### src/rtl/data_stream_mux_tdm.sv
// rtl/data_stream_mux_tdm.sv - symbol-framed TDM multiplexer of NUM_CH streams onto one output.
// Define DSMUX_OVERRUN_CNT_EN to build the saturating overrun counter; otherwise overrun_cnt is tied to 0.
module data_stream_mux_tdm #(
  parameter int NUM_CH = 4,
  parameter int DATA_W = 32,
  parameter int CNT_W  = 16
) (
  input  logic                         clk,
  input  logic                         rst,
  input  logic                         symbol_stb,
  input  logic [$clog2(NUM_CH+1)-1:0]  mode,
  input  logic [CNT_W-1:0]             slot_cycles,
  input  logic [NUM_CH*DATA_W-1:0]     ds_in,
  output logic [DATA_W-1:0]            out_data,
  output logic                         out_valid,
  output logic [$clog2(NUM_CH)-1:0]    out_ch,
  output logic                         cfg_err,
  output logic [7:0]                   overrun_cnt
);

  localparam int MODE_W = $clog2(NUM_CH+1);
  localparam int LANE_W = $clog2(NUM_CH);
  localparam logic [MODE_W-1:0] MAX_M = MODE_W'(NUM_CH);

  typedef enum logic {IDLE, RUN} state_t;

  state_t            state, nxt_state;
  logic [DATA_W-1:0] shadow     [NUM_CH];
  logic [DATA_W-1:0] nxt_shadow [NUM_CH];
  logic [MODE_W-1:0] m_lat, nxt_m_lat;
  logic [CNT_W-1:0]  s_lat, nxt_s_lat;
  logic [LANE_W-1:0] lane, nxt_lane;
  logic [CNT_W-1:0]  cnt, nxt_cnt;
  logic [DATA_W-1:0] nxt_out_data;
  logic              nxt_out_valid;
  logic [LANE_W-1:0] nxt_out_ch;
  logic              nxt_cfg_err;
  logic [MODE_W-1:0] m_in;
  logic              slot_end;
  logic              lane_last;

  assign m_in      = (mode > MAX_M) ? MAX_M : mode;
  assign slot_end  = (cnt == s_lat - CNT_W'(1));
  assign lane_last = (MODE_W'(lane) == m_lat - MODE_W'(1));

  always_ff @(posedge clk or negedge rst) begin
    if (!rst) begin
      state     <= IDLE;
      m_lat     <= '0;
      s_lat     <= '0;
      lane      <= '0;
      cnt       <= '0;
      out_data  <= '0;
      out_valid <= 1'b0;
      out_ch    <= '0;
      cfg_err   <= 1'b0;
      for (int k = 0; k < NUM_CH; k++) shadow[k] <= '0;
    end else begin
      state     <= nxt_state;
      m_lat     <= nxt_m_lat;
      s_lat     <= nxt_s_lat;
      lane      <= nxt_lane;
      cnt       <= nxt_cnt;
      out_data  <= nxt_out_data;
      out_valid <= nxt_out_valid;
      out_ch    <= nxt_out_ch;
      cfg_err   <= nxt_cfg_err;
      shadow    <= nxt_shadow;
    end
  end

  always_comb begin
    nxt_state     = state;
    nxt_shadow    = shadow;
    nxt_m_lat     = m_lat;
    nxt_s_lat     = s_lat;
    nxt_lane      = lane;
    nxt_cnt       = cnt;
    nxt_out_data  = out_data;
    nxt_out_valid = out_valid;
    nxt_out_ch    = out_ch;
    nxt_cfg_err   = cfg_err;

    if (symbol_stb) begin
      // A strobe always (re)starts a frame from freshly captured lanes and config.
      for (int k = 0; k < NUM_CH; k++) nxt_shadow[k] = ds_in[k*DATA_W +: DATA_W];
      nxt_m_lat  = m_in;
      nxt_s_lat  = (slot_cycles == '0) ? CNT_W'(1) : slot_cycles;
      nxt_lane   = '0;
      nxt_cnt    = '0;
      nxt_out_ch = '0;
      if (mode > MAX_M) nxt_cfg_err = 1'b1;
      if (m_in != '0) begin
        nxt_state     = RUN;
        nxt_out_valid = 1'b1;
        nxt_out_data  = ds_in[DATA_W-1:0];
      end else begin
        nxt_state     = IDLE;
        nxt_out_valid = 1'b0;
        nxt_out_data  = '0;
      end
    end else if (state == RUN) begin
      if (slot_end) begin
        nxt_cnt = '0;
        if (lane_last) begin
          nxt_state     = IDLE;
          nxt_lane      = '0;
          nxt_out_valid = 1'b0;
          nxt_out_data  = '0;
          nxt_out_ch    = '0;
        end else begin
          nxt_lane     = lane + LANE_W'(1);
          nxt_out_data = shadow[nxt_lane];
          nxt_out_ch   = nxt_lane;
        end
      end else begin
        nxt_cnt = cnt + CNT_W'(1);
      end
    end
  end

`ifdef DSMUX_OVERRUN_CNT_EN
  logic       overrun;
  logic [7:0] ovr_q;

  // A strobe landing on the frame's final slot cycle is a clean hand-off, not an overrun.
  assign overrun = symbol_stb && (state == RUN) && !(lane_last && slot_end);

  always_ff @(posedge clk or negedge rst) begin
    if (!rst) begin
      ovr_q <= '0;
    end else if (overrun && (ovr_q != 8'hFF)) begin
      ovr_q <= ovr_q + 8'd1;
    end
  end

  assign overrun_cnt = ovr_q;
`else
  assign overrun_cnt = 8'd0;
`endif

endmodule

### config.mk
export PLATFORM = asap7
export DESIGN_NAME = data_stream_mux_tdm
export DESIGN_NICKNAME = d
export VERILOG_FILES = /design/src/rtl/data_stream_mux_tdm.sv
export SDC_FILE = /design/constraint.sdc
export NUM_CORES = 1
export LEC_CHECK = 0
export BUFFER_PORTS_ARGS = -buffer_cell BUFx2_ASAP7_75t_R
export CAP_MARGIN = 20
export CORE_ASPECT_RATIO = 0.5
export CORE_MARGIN = 1
export CORE_UTILIZATION = 45
export CORNER = BC
export CTS_BUF_LIST = BUFx8_ASAP7_75t_R
export DETAILED_ROUTE_END_ITERATION = 8
export PLACE_DENSITY = 0.67
export SETUP_SLACK_MARGIN = 15.0
export SYNTH_ARGS = -nofsm -noshare
export SYNTH_HDL_FRONTEND = slang
export SYNTH_SLANG_ARGS = --single-unit
### constraint.sdc
# times in ps, capacitances in fF
create_clock -name clk -period 370 [get_ports clk]
set_input_delay 55.5 -clock clk [delete_from_list [all_inputs] [get_ports clk]]
set_output_delay 55.5 -clock clk [all_outputs]
set_load 2 [all_outputs]
# Word-level counts from Yosys, hierarchy flattened
# Cells that the tools add are included.
# Widths: inputs -> output; s select.
# classes
add_sub_neg	4
magnitude_cmp	2
n_eq_ne	2
muxes	26
n_bitwise	1
n_reduce_logical	8
# ops
cell	n
$mux 32	7
$bmux 32 s2	1
$mux 16	4
$add 16x1->16 const B	1
$eq 16x16->1	1
$logic_not 16->1	1
$sub 16x1->16 const B	1
$mux 1	9
$mux 2	4
$reduce_bool 2->1	3
$reduce_and 2->1	2
$eq 2x3->1	1
$ge 3x3->1 const B	1
$gt 3x3->1 const B	1
$mux 3	1
$not 2->3	1
$reduce_and 3->1	1
$reduce_bool 3->1	1
$sub 3x1->3 const B	1
$add 2x1->2 const B	1
# totals
register_bits	200
in_bits	150
output_inout_bits	44
wordCells	55

# Depth between registers and ports, before layout
# Gate-level depths: netlist (run 1).
# depth
depth_word	9
mapped_depth	11
ltp_nobuf	7

# Least setup slack after synthesis (run 1)
# No wires, ideal clock.
# synth_timing
kind	reg2reg
from	reg s_lat[1]
to	reg out_data[10]
setup_time_ps	15.3
arrival_ps	258.3
t_required_ps	354.7
path_slack_ps	96.4
path_stages_with_launch	10
n_path_buf	2
synth_period_minus_slack_ps	273.6
path_cell_list	DFFASRHQNx1 AND5x2 AND4x1 XNOR2x2 OR4x1 OR3x2 OR2x2 BUFx6f BUFx12f AOI22x1
# synth_via
elab_chain_len	4
# synth_lines
item	line_no	rtl
from (decl)	31	logic [CNT_W-1:0] s_lat, nxt_s_lat;
from (signal assigned)	61	s_lat <= nxt_s_lat;
$sub 16x1->16	43	assign slot_end = (cnt == s_lat - CNT_W'(1));
$eq 16x16->1	43	
$reduce_bool 2->1 (no source line)	-	
$reduce_and 2->1 (no source line)	-	
to (signal assigned)	64	out_data <= nxt_out_data;
to (decl)	14	output logic [DATA_W-1:0] out_data,
# Every way passes these cells.
# A chain may end at the register's enable or synchronous reset.

# Final worst setup path (run 1)
# layout_timing
from	reg s_lat[0]
to	reg out_data[10]
# The elaborated chain is that of the path after synthesis.

==> reports/results.ini, run 1 <==
[outcome]
outcome=complete, but fails checks
violations=slew limit

[detailed_routing]
wl_microns=3580
drtAntennaViolNets=0
routed_via_density=7.37
vias=11500
remaining_drc_errors=0
wl_per_cell_microns=2.30
drtIter0Drc=334
firstDrtPassIters=4

[critical_path]
crit_arrival_ps=356
worst-setup-path-type=flip-flop to flip-flop
crit_start=s_lat[0]
worstRegToRegCells=8
r2r-start=s_lat[0]
critPathMaxStageDelay_ps=60
path_cells=AND3x2 -> AND3x1 -> XNOR2x2 -> AO21x1 -> OR5x1 -> OR2x2 -> BUFx6f -> AOI22x1
r2r-end=out_data[10]
start_kind=flip-flop
setup.worst_path.end=out_data[10]
critPathRequiredTime_ps=405
cp_slowest_cell=DFFASRHQNx1
cp_max_fo=41
endpoint_kind=flip-flop
rrSetupSlack_ps=49

[pwr]
leakage_nw=85.7
peakVddDrop_v=0.00315
p_per_area_mw_per_mm2=9420

[yosys]
synth_cells=1085
syn-mean-instance-area_sq_um=0.145
synthFlopType=DFFASRHQNx1
ys_ff_latch=200
ys_warn_count=1
syn_area_sq_um=158
ys_types=33
yosysSeqAreaShare=0.480
postSynth.asyncResetShare=1.00

[cts]
clkTransAtPathRegs_ps=20
clockBufferDepth=2
clock-root-buffer=BUFx8
cts_tree=done
cts_setup_buffers=0
cts_buffers=17
clock_sinks=200
post_cts_resized=0
htreeDepth=4
clk_latency_ps=52
ctsHoldBuffers=0

[sta]
worst_slew_pin_slew_ps=404
slew_headroom=-0.263
worst_slack_ps=48.7
fin_skew_ps=5.14
rsz0062_at_grt=false
finalSetupViolations=0
fin_crit_ps=321
finalHoldViolations=0
tns_ps=0
fin_crit_sh=0.868
max_freq_mhz=3110
final-max-slew-violation-count=96

[grt]
grt_max_degree=128
grt_usage=0.101
grt_pass1_wl_microns=5550
grt-ovfl-total=0
grt_pass1_vias=10800

[run]
maxCapViolations=0

[place]
dp_hpwl_microns=2420
place_congestion=0.563
portBuffers=185
dpl_worst_slack_ps=64.4

[cells_and_area]
layout-drive-gt1-share=0.298
diodes=0
multi_input_area_sq_um=70.2
syn_to_final_growth_pct=16.1
n_fill_cell=1832
regArea_sq_um=75.8
nets=1575

[min_path]
hp-class=input pin to flip-flop

[die]
die_h_microns=15.2
die-area_sq_um=434
die_x_microns=28.5
std_cell_rows=48
initial_core_util=0.461
io_pins=194
core-area_sq_um=342

## final cells by class
cell class	count	share of cell area
Sequential cell	200	0.414
Multi-Input combinational cell	699	0.383
Timing Repair Buffer	203	0.0848
Tie cell	208	0.0496
Inverter	96	0.0230
Tap cell	121	0.0192
Clock buffer	19	0.0181
Clock inverter	13	0.00851
## cell usage after synthesis, types with 20 or more instances
master         n  area share
AOI22x1       63       0.058
NAND2x1       40       0.022
XNOR2x2       20       0.020
BUFx2         78       0.036
AO21x1       192        0.11
OR2x2         34       0.019
INVx1         96       0.027
AND2x2        80       0.044
OAI21x1       32       0.024
NOR2x1       118       0.065
DFFASRHQNx1  200        0.48
OA211x2       35       0.026
## cells in the final DEF, fill, tap and decap left out, drive strengths merged
cell type,count
XNOR2,20
AND2,80
OR5,6
NOR3,1
TIELO,8
AND4,14
TIEHI,200
AO32,4
AO221,3
OR2,34
OA211,35
AND3,15
AOI21,2
OR4,14
AND5,2
OAI21,32
CKINVDC,2
NAND2,40
DFFASRHQN,200
INV,107
AO21,192
OA21,5
BUF,222
NOR2,118
XOR2,5
AOI22,63
AO31,1
OR3,13
## worst min path at each step
| stage | start | end | slack [ps] | depth (start not counted) |
|---|---|---|---|---|
| global placement | cfg_err | cfg_err | 46 | 2 |
| finish | ds_in[51] | shadow[83] | 12 | 2 |
| floorplan | rst | cfg_err | 39 | 0 |
| detailed placement | cfg_err | cfg_err | 47 | 2 |
| CTS | ds_in[41] | shadow[73] | 11 | 2 |
| global route | ds_in[41] | shadow[73] | 9 | 2 |
## registers in the layout, indices dropped and copies added (netlist names)
signal     cells
cnt           16
out_data      32
m_lat          3
shadow       128
lane           2
out_valid      1
state          1
cfg_err        1
s_lat         16
## per-stage QoR
step	instances	area [sq um]	total power [W]	util	hold WS, ps
3_5_place_dp	1527	178	0.00117	0.521	46.9
5_1_grt	1559	183	0.00177	0.536	9.40
3_3_place_gp	1527	178	0.00116	0.521	46.2
6_report	1559	183	0.00173	0.536	11.9
4_1_cts	1559	183	0.00173	0.536	10.7
2_1_floorplan	1291	167	0.00106	-	38.6
## kinds of logic after synthesis
group / after synthesis / share of synthesized area
buffers and inverters: 184 / 0.0741
flip-flops: 200 / 0.480
XOR/XNOR: 25 / 0.0254
other: 2 / 0.000554
AO/OA/AOI/OAI: 337 / 0.226
AND/OR/NAND/NOR: 337 / 0.194
## worst max-delay path, delay by kind of cell (launching register included)
family | cells | cell delay, ps
and+or+nand+nor | 4 | 132
xor gates and xnor gates | 1 | 25
buffers and inverters | 1 | 24
DFF | 1 | 60
AOI/OAI and AO/OA | 2 | 35
## report_power, final
group,switching [W],internal [W]
clock network,0.000312,0.000254
logic,0.000201,0.000190
registers,0.0000563,0.000713
## per-layer routing
layer  vias to the layer above  track usage  wire [microns]
M7                           -            0               0
M6                           0            0               0
M5                           0       0.0383             206
M4                         193       0.0228             285
M3                         711        0.211            1810
M2                        6474        0.220            1270
M1                        4111            -               -
Note: power is estimated with default switching activity, not from simulation.
==> inputs of run 2 (changes only) <==
==> constraint.sdc (replaced) <==
# times in ps, capacitances in fF
create_clock -name clk -period 370 [get_ports clk]
set_input_delay 0 -clock clk [delete_from_list [all_inputs] [get_ports clk]]
set_output_delay 0 -clock clk [all_outputs]
set_load 2 [all_outputs]
==> run 2 against run 1 <==
The run now ends clean. Sequential cell count stayed put. Critical path type unchanged. Non-clock buffer count is 609 higher. First-iteration DRC count is 17% higher. Critical endpoint is now out_data[16]. Core utilization is 13 points higher. Power is 9.8% higher. Largest cell class unchanged. Combinational power is 44% higher.
==> reports/results.ini, run 2 (synthesis results as in run 1) <==
[cells_and_area]
largest_reg_flops=128  ; unchanged
reg.largest.list=shadow x128, out_data x32  ; unchanged
layout-drive-gt1-share=0.506  ; was 0.298
nets=2184  ; was 1,575
n_fill_cell=1644  ; was 1,832
final_common_cell=BUFx2
syn_to_final_growth_pct=44.1  ; was 16.1%
fin_cells=2168  ; was 1,559
largest-register=shadow  ; unchanged
fin_area_sq_um=227  ; was 183 sq um
post-route-util=0.665  ; was 0.536
diodes=0  ; unchanged
final_cell_mix=BUFx2 (793), DFFASRHQNx1 (200), TIEHIx1 (200), AO21x1 (192), NOR2x1 (118)  ; was DFFASRHQNx1 (200), TIEHIx1 (200), AO21x1 (192), BUFx2 (183), NOR2x1 (118)

[place]
post-place-cells=1526  ; was 1,527
dpl_worst_slack_ps=50.2  ; was 64.4 ps
place_area_sq_um=178  ; about the same
place_congestion=0.549  ; was 0.563
dp_hpwl_microns=2450  ; was 2420 microns
portBuffers=185  ; unchanged

[die]
die-area_sq_um=434  ; unchanged
core-area_sq_um=342  ; unchanged
die_h_microns=15.2  ; unchanged
die_x_microns=28.5  ; unchanged
initial_core_util=0.461  ; unchanged
std_cell_rows=48  ; unchanged
io_pins=194  ; unchanged

[sta]
fin_skew_ps=5.08  ; was 5.14 ps
rsz0062_at_grt=false  ; unchanged
fin_crit_sh=0.933  ; was 0.868
finalHoldViolations=0  ; unchanged
final-max-slew-violation-count=0  ; was 96
worst_slew_pin_slew_ps=261  ; was 404 ps
tns_ps=0  ; unchanged
slew_headroom=0.186  ; was -0.263
max_freq_mhz=2900  ; was 3110 MHz
fin_crit_ps=345  ; was 321 ps
worst_slack_ps=24.8  ; was 48.7 ps
finalSetupViolations=0  ; unchanged

[detailed_routing]
drtIter0Drc=391  ; was 334
remaining_drc_errors=0  ; unchanged
wl_per_cell_microns=1.96  ; was 2.30 microns
routed_via_density=6.54  ; was 7.37
vias=14200  ; was 11,500
firstDrtPassIters=4  ; unchanged
wl_microns=4250  ; was 3580 microns
drtAntennaViolNets=0  ; unchanged

[cts]
clkTransAtPathRegs_ps=15  ; was 20 ps
cts_tree=done  ; unchanged
clk_latency_ps=52  ; about the same
cts_buffers=17  ; unchanged
clock-root-buffer=BUFx8  ; unchanged
clockBufferDepth=2  ; unchanged
clock_sinks=200  ; unchanged
htreeDepth=4  ; unchanged

[critical_path]
cp_max_fo=19  ; was 41
r2r-start=s_lat[1]  ; was s_lat[0]
setup.worst_path.end=out_data[16]  ; was out_data[10]
r2r-end=out_data[16]  ; was out_data[10]
worstRegToRegCells=9  ; was 8
crit_start=s_lat[1]  ; was s_lat[0]
crit_arrival_ps=383  ; was 356 ps
start_kind=flip-flop  ; unchanged
worst-setup-path-type=flip-flop to flip-flop  ; unchanged
critPathRequiredTime_ps=407  ; was 405 ps
rrSetupSlack_ps=25  ; was 49 ps
endpoint_kind=flip-flop  ; unchanged

[pwr]
leakage_nw=113  ; was 85.7 nW
peakVddDrop_v=0.00293  ; was 0.00315 V
p_per_area_mw_per_mm2=8330  ; was 9420 mW/mm^2

[min_path]
hp-class=input pin to flip-flop  ; unchanged
holdPathStages=5  ; was 2

[grt]
grt_pass1_wl_microns=6000  ; was 5550 microns
grt_usage=0.108  ; was 0.101
grt_pass1_vias=12500  ; was 10,800
grt-ovfl-total=0  ; unchanged
grt_max_degree=115  ; was 128

[outcome]
outcome=complete, no violations  ; was complete, but fails checks

[run]
maxCapViolations=0  ; unchanged

==> run 2: worst min path at each step <==
stage                  to           start  slack (ps)
2_1_floorplan     cfg_err             rst         -17
3_3_place_gp   shadow[26]      ds_in[122]          14
3_5_place_dp   shadow[79]       ds_in[47]          14
4_1_cts          s_lat[1]  slot_cycles[1]         -39
5_1_grt          m_lat[2]         mode[2]           1
6_report         m_lat[2]         mode[2]           5
==> run 2: critical path, stage by stage, from the launching register on <==
cell,delay [ps]
DFFASRHQNx1,61
AND5x2,39
AND4x1,26
XNOR2x2,26
OR4x1,34
OR3x2,28
OR2x2,42
BUFx6f,31
AOI22x1,13
BUFx2,18
==> run 2: through the flow <==
| step | hold WS (ps) | power, W |
|---|---|---|
| CTS | -38.9 | 0.00181 |
| global placement | 13.9 | 0.00116 |
| detailed placement | 14.0 | 0.00117 |
| global route | 1.11 | 0.00195 |
| floorplan | -16.9 | 0.00106 |
| finish | 4.63 | 0.00190 |
==> run 2: layer usage <==
layer	up-vias	global-route usage	wire (microns)
M3	908	0.238	2340
M7	-	0	0
M2	7738	0.228	1380
M4	198	0.0218	333
M6	0	0	0
M1	5329	-	-
M5	0	0.0360	198
==> run 2: final cells by class <==
type / count / area [sq um] / area share
Sequential cell: 200 / 75.8 / 0.333
Multi-Input combinational cell: 699 / 70.2 / 0.309
Timing Repair Buffer: 812 / 60.0 / 0.264
Inverter: 96 / 4.21 / 0.0185
Tap cell: 121 / 3.53 / 0.0155
Tie cell: 208 / 9.10 / 0.0400
Clock buffer: 20 / 3.50 / 0.0154
Clock inverter: 12 / 1.11 / 0.00487
==> run 2: report_power, final <==
part	internal, W	switching [W]	total [W]	leakage, nW
Combinational	0.000316	0.000248	0.000564	86.0
Clock	0.000260	0.000299	0.000558	3.66
Sequential	0.000713	0.0000596	0.000773	23.1
==> run 2: timing repair <==
item,in CTS,in global routing
hold buffers,314,296
setup buffers,0,0
gates resized for setup,0,0
hold endpoints to repair,269,250
==> inputs of run 3 (changes only) <==
- clock period: 370 -> 430 ps (I/O delays scaled with it)
==> run 3 against run 2 <==
Sequential cell count unchanged. Critical path type unchanged. Largest power group unchanged. Via count down 0.56%. Highest routed layer unchanged. Fmax down 2.8%. Power down 14%. Combinational power down 14%. Routed wire length down 0.16%. Sequential share of layout area about the same. Largest cell class unchanged.
==> reports/results.ini, run 3 (synthesis results as in run 1) <==
[cts]
clock_sinks=200  ; unchanged
cts_buffers=17  ; unchanged
clkTransAtPathRegs_ps=21  ; was 15 ps
htreeDepth=4  ; unchanged
clk_latency_ps=53  ; was 52 ps
cts_tree=done  ; unchanged
clock-root-buffer=BUFx8  ; unchanged
clockBufferDepth=2  ; unchanged

[grt]
grt_pass1_wl_microns=6040  ; was 6000 microns
grt_max_degree=109  ; was 115
grt-ovfl-total=0  ; unchanged
grt_pass1_vias=12500  ; about the same
grt_usage=0.108  ; about the same

[critical_path]
crit_start=lane[1]  ; was s_lat[1]
r2r-end=out_data[15]  ; was out_data[16]
r2r-start=lane[1]  ; was s_lat[1]
rrSetupSlack_ps=75  ; was 25 ps
worst-setup-path-type=flip-flop to flip-flop  ; unchanged
endpoint_kind=flip-flop  ; unchanged
critPathRequiredTime_ps=476  ; was 407 ps
cp_max_fo=31  ; was 19
setup.worst_path.end=out_data[15]  ; was out_data[16]
worstRegToRegCells=9  ; unchanged
crit_arrival_ps=401  ; was 383 ps
start_kind=flip-flop  ; unchanged

[detailed_routing]
routed_via_density=6.52  ; was 6.54
drtIter0Drc=329  ; was 391
remaining_drc_errors=0  ; unchanged
wl_microns=4240  ; was 4250 microns
drtAntennaViolNets=0  ; unchanged
wl_per_cell_microns=1.96  ; about the same
firstDrtPassIters=5  ; was 4
vias=14100  ; was 14,200

[pwr]
leakage_nw=112  ; was 113 nW
power_w=0.00163  ; was 0.00190 W
peakVddDrop_v=0.00288  ; was 0.00293 V
p_per_area_mw_per_mm2=7170  ; was 8330 mW/mm^2

[sta]
fin_skew_ps=4.85  ; was 5.08 ps
rsz0062_at_grt=false  ; unchanged
worst_slew_pin_slew_ps=256  ; was 261 ps
slew_headroom=0.200  ; was 0.186
fin_crit_ps=355  ; was 345 ps
final-max-slew-violation-count=0  ; unchanged
finalHoldViolations=0  ; unchanged
fin_crit_sh=0.825  ; was 0.933
tns_ps=0  ; unchanged
finalSetupViolations=0  ; unchanged
max_freq_mhz=2820  ; was 2900 MHz

[cells_and_area]
nets=2178  ; was 2,184
post-route-util=0.664  ; was 0.665
diodes=0  ; unchanged
reg.largest.list=shadow x128, out_data x32  ; unchanged
largest-register=shadow  ; unchanged
fin_cells=2162  ; was 2,168
n_fill_cell=1687  ; was 1,644
final_cell_mix=BUFx2 (791), DFFASRHQNx1 (200), TIEHIx1 (200), AO21x1 (192), NOR2x1 (118)  ; was BUFx2 (793), DFFASRHQNx1 (200), TIEHIx1 (200), AO21x1 (192), NOR2x1 (118)
final_common_cell=BUFx2  ; unchanged
largest_reg_flops=128  ; unchanged
layout-drive-gt1-share=0.505  ; was 0.506
syn_to_final_growth_pct=43.9  ; was 44.1%

[place]
post-place-cells=1522  ; was 1,526
portBuffers=185  ; unchanged
dp_hpwl_microns=2450  ; about the same
place_congestion=0.562  ; was 0.549

[run]
maxCapViolations=0  ; unchanged

[die]
die_h_microns=15.2  ; unchanged
initial_core_util=0.461  ; unchanged
die_x_microns=28.5  ; unchanged
std_cell_rows=48  ; unchanged
io_pins=194  ; unchanged
die-area_sq_um=434  ; unchanged
core-area_sq_um=342  ; unchanged

[outcome]
outcome=complete, no violations  ; unchanged

[min_path]
hp-class=input pin to flip-flop  ; unchanged
holdPathStages=5  ; unchanged

==> run 3: per-layer routing <==
layer  wire, microns  part of all wire  track usage  vias up
M1                 -                 -            -     5317
M4               383             0.090       0.0237      221
M5               210             0.050       0.0386        0
M6                 0                 0            0        0
M3              2310              0.54        0.236      922
M7                 0                 0            0        -
M2              1340              0.31        0.229     7633
==> run 3: layout make-up <==
type / instances / area (sq um) / area share
tap: 121 / 3.53 / 0.0155
inverter: 96 / 4.21 / 0.0186
tie: 208 / 9.10 / 0.0401
clock buffer: 18 / 3.15 / 0.0139
multi-input combinational: 699 / 70.2 / 0.309
sequential: 200 / 75.8 / 0.334
clock inverter: 14 / 1.79 / 0.00790
timing repair buffer: 806 / 59.3 / 0.261
==> run 3: worst min-delay path by stage <==
stage	end	startpoint
after global routing	cfg_err	mode[2]
after detailed placement	shadow[53]	ds_in[85]
after CTS	out_data[6]	ds_in[6]
after global placement	shadow[56]	ds_in[88]
after floorplan	cfg_err	rst
final	cfg_err	mode[2]
==> run 3: metrics by stage <==
stage	hold WS [ps]	setup WS (ps)	area, sq um
CTS	-39.4	88.6	206
global placement	13.9	109	178
finish	0.852	75.0	227
detailed placement	14.1	104	178
floorplan	-16.9	156	167
global route	-0.720	67.9	227
==> run 3: critical path, stage by stage, from the launching register on <==
cell         delay, ps
DFFASRHQNx1         83
INVx1               58
OR4x1               41
AO31x2              18
AND2x2              18
BUFx3               34
AOI22x1             23
BUFx2               19
AOI22x1              7
BUFx2               18
==> run 3: timing repair <==
| item | in CTS | in global routing |
|---|---|---|
| endpoints found under the hold margin | 249 | 237 |
| hold buffers | 314 | 294 |
| gates resized for setup | 0 | 0 |
| setup endpoints to repair | 0 | 0 |
| setup buffers | 0 | 0 |
==> run 3: report_power, final <==
part	switching, W	leakage (nW)	internal, W
sequential	0.0000511	23.1	0.000614
clock	0.000271	3.59	0.000209
combinational	0.000213	85.0	0.000271
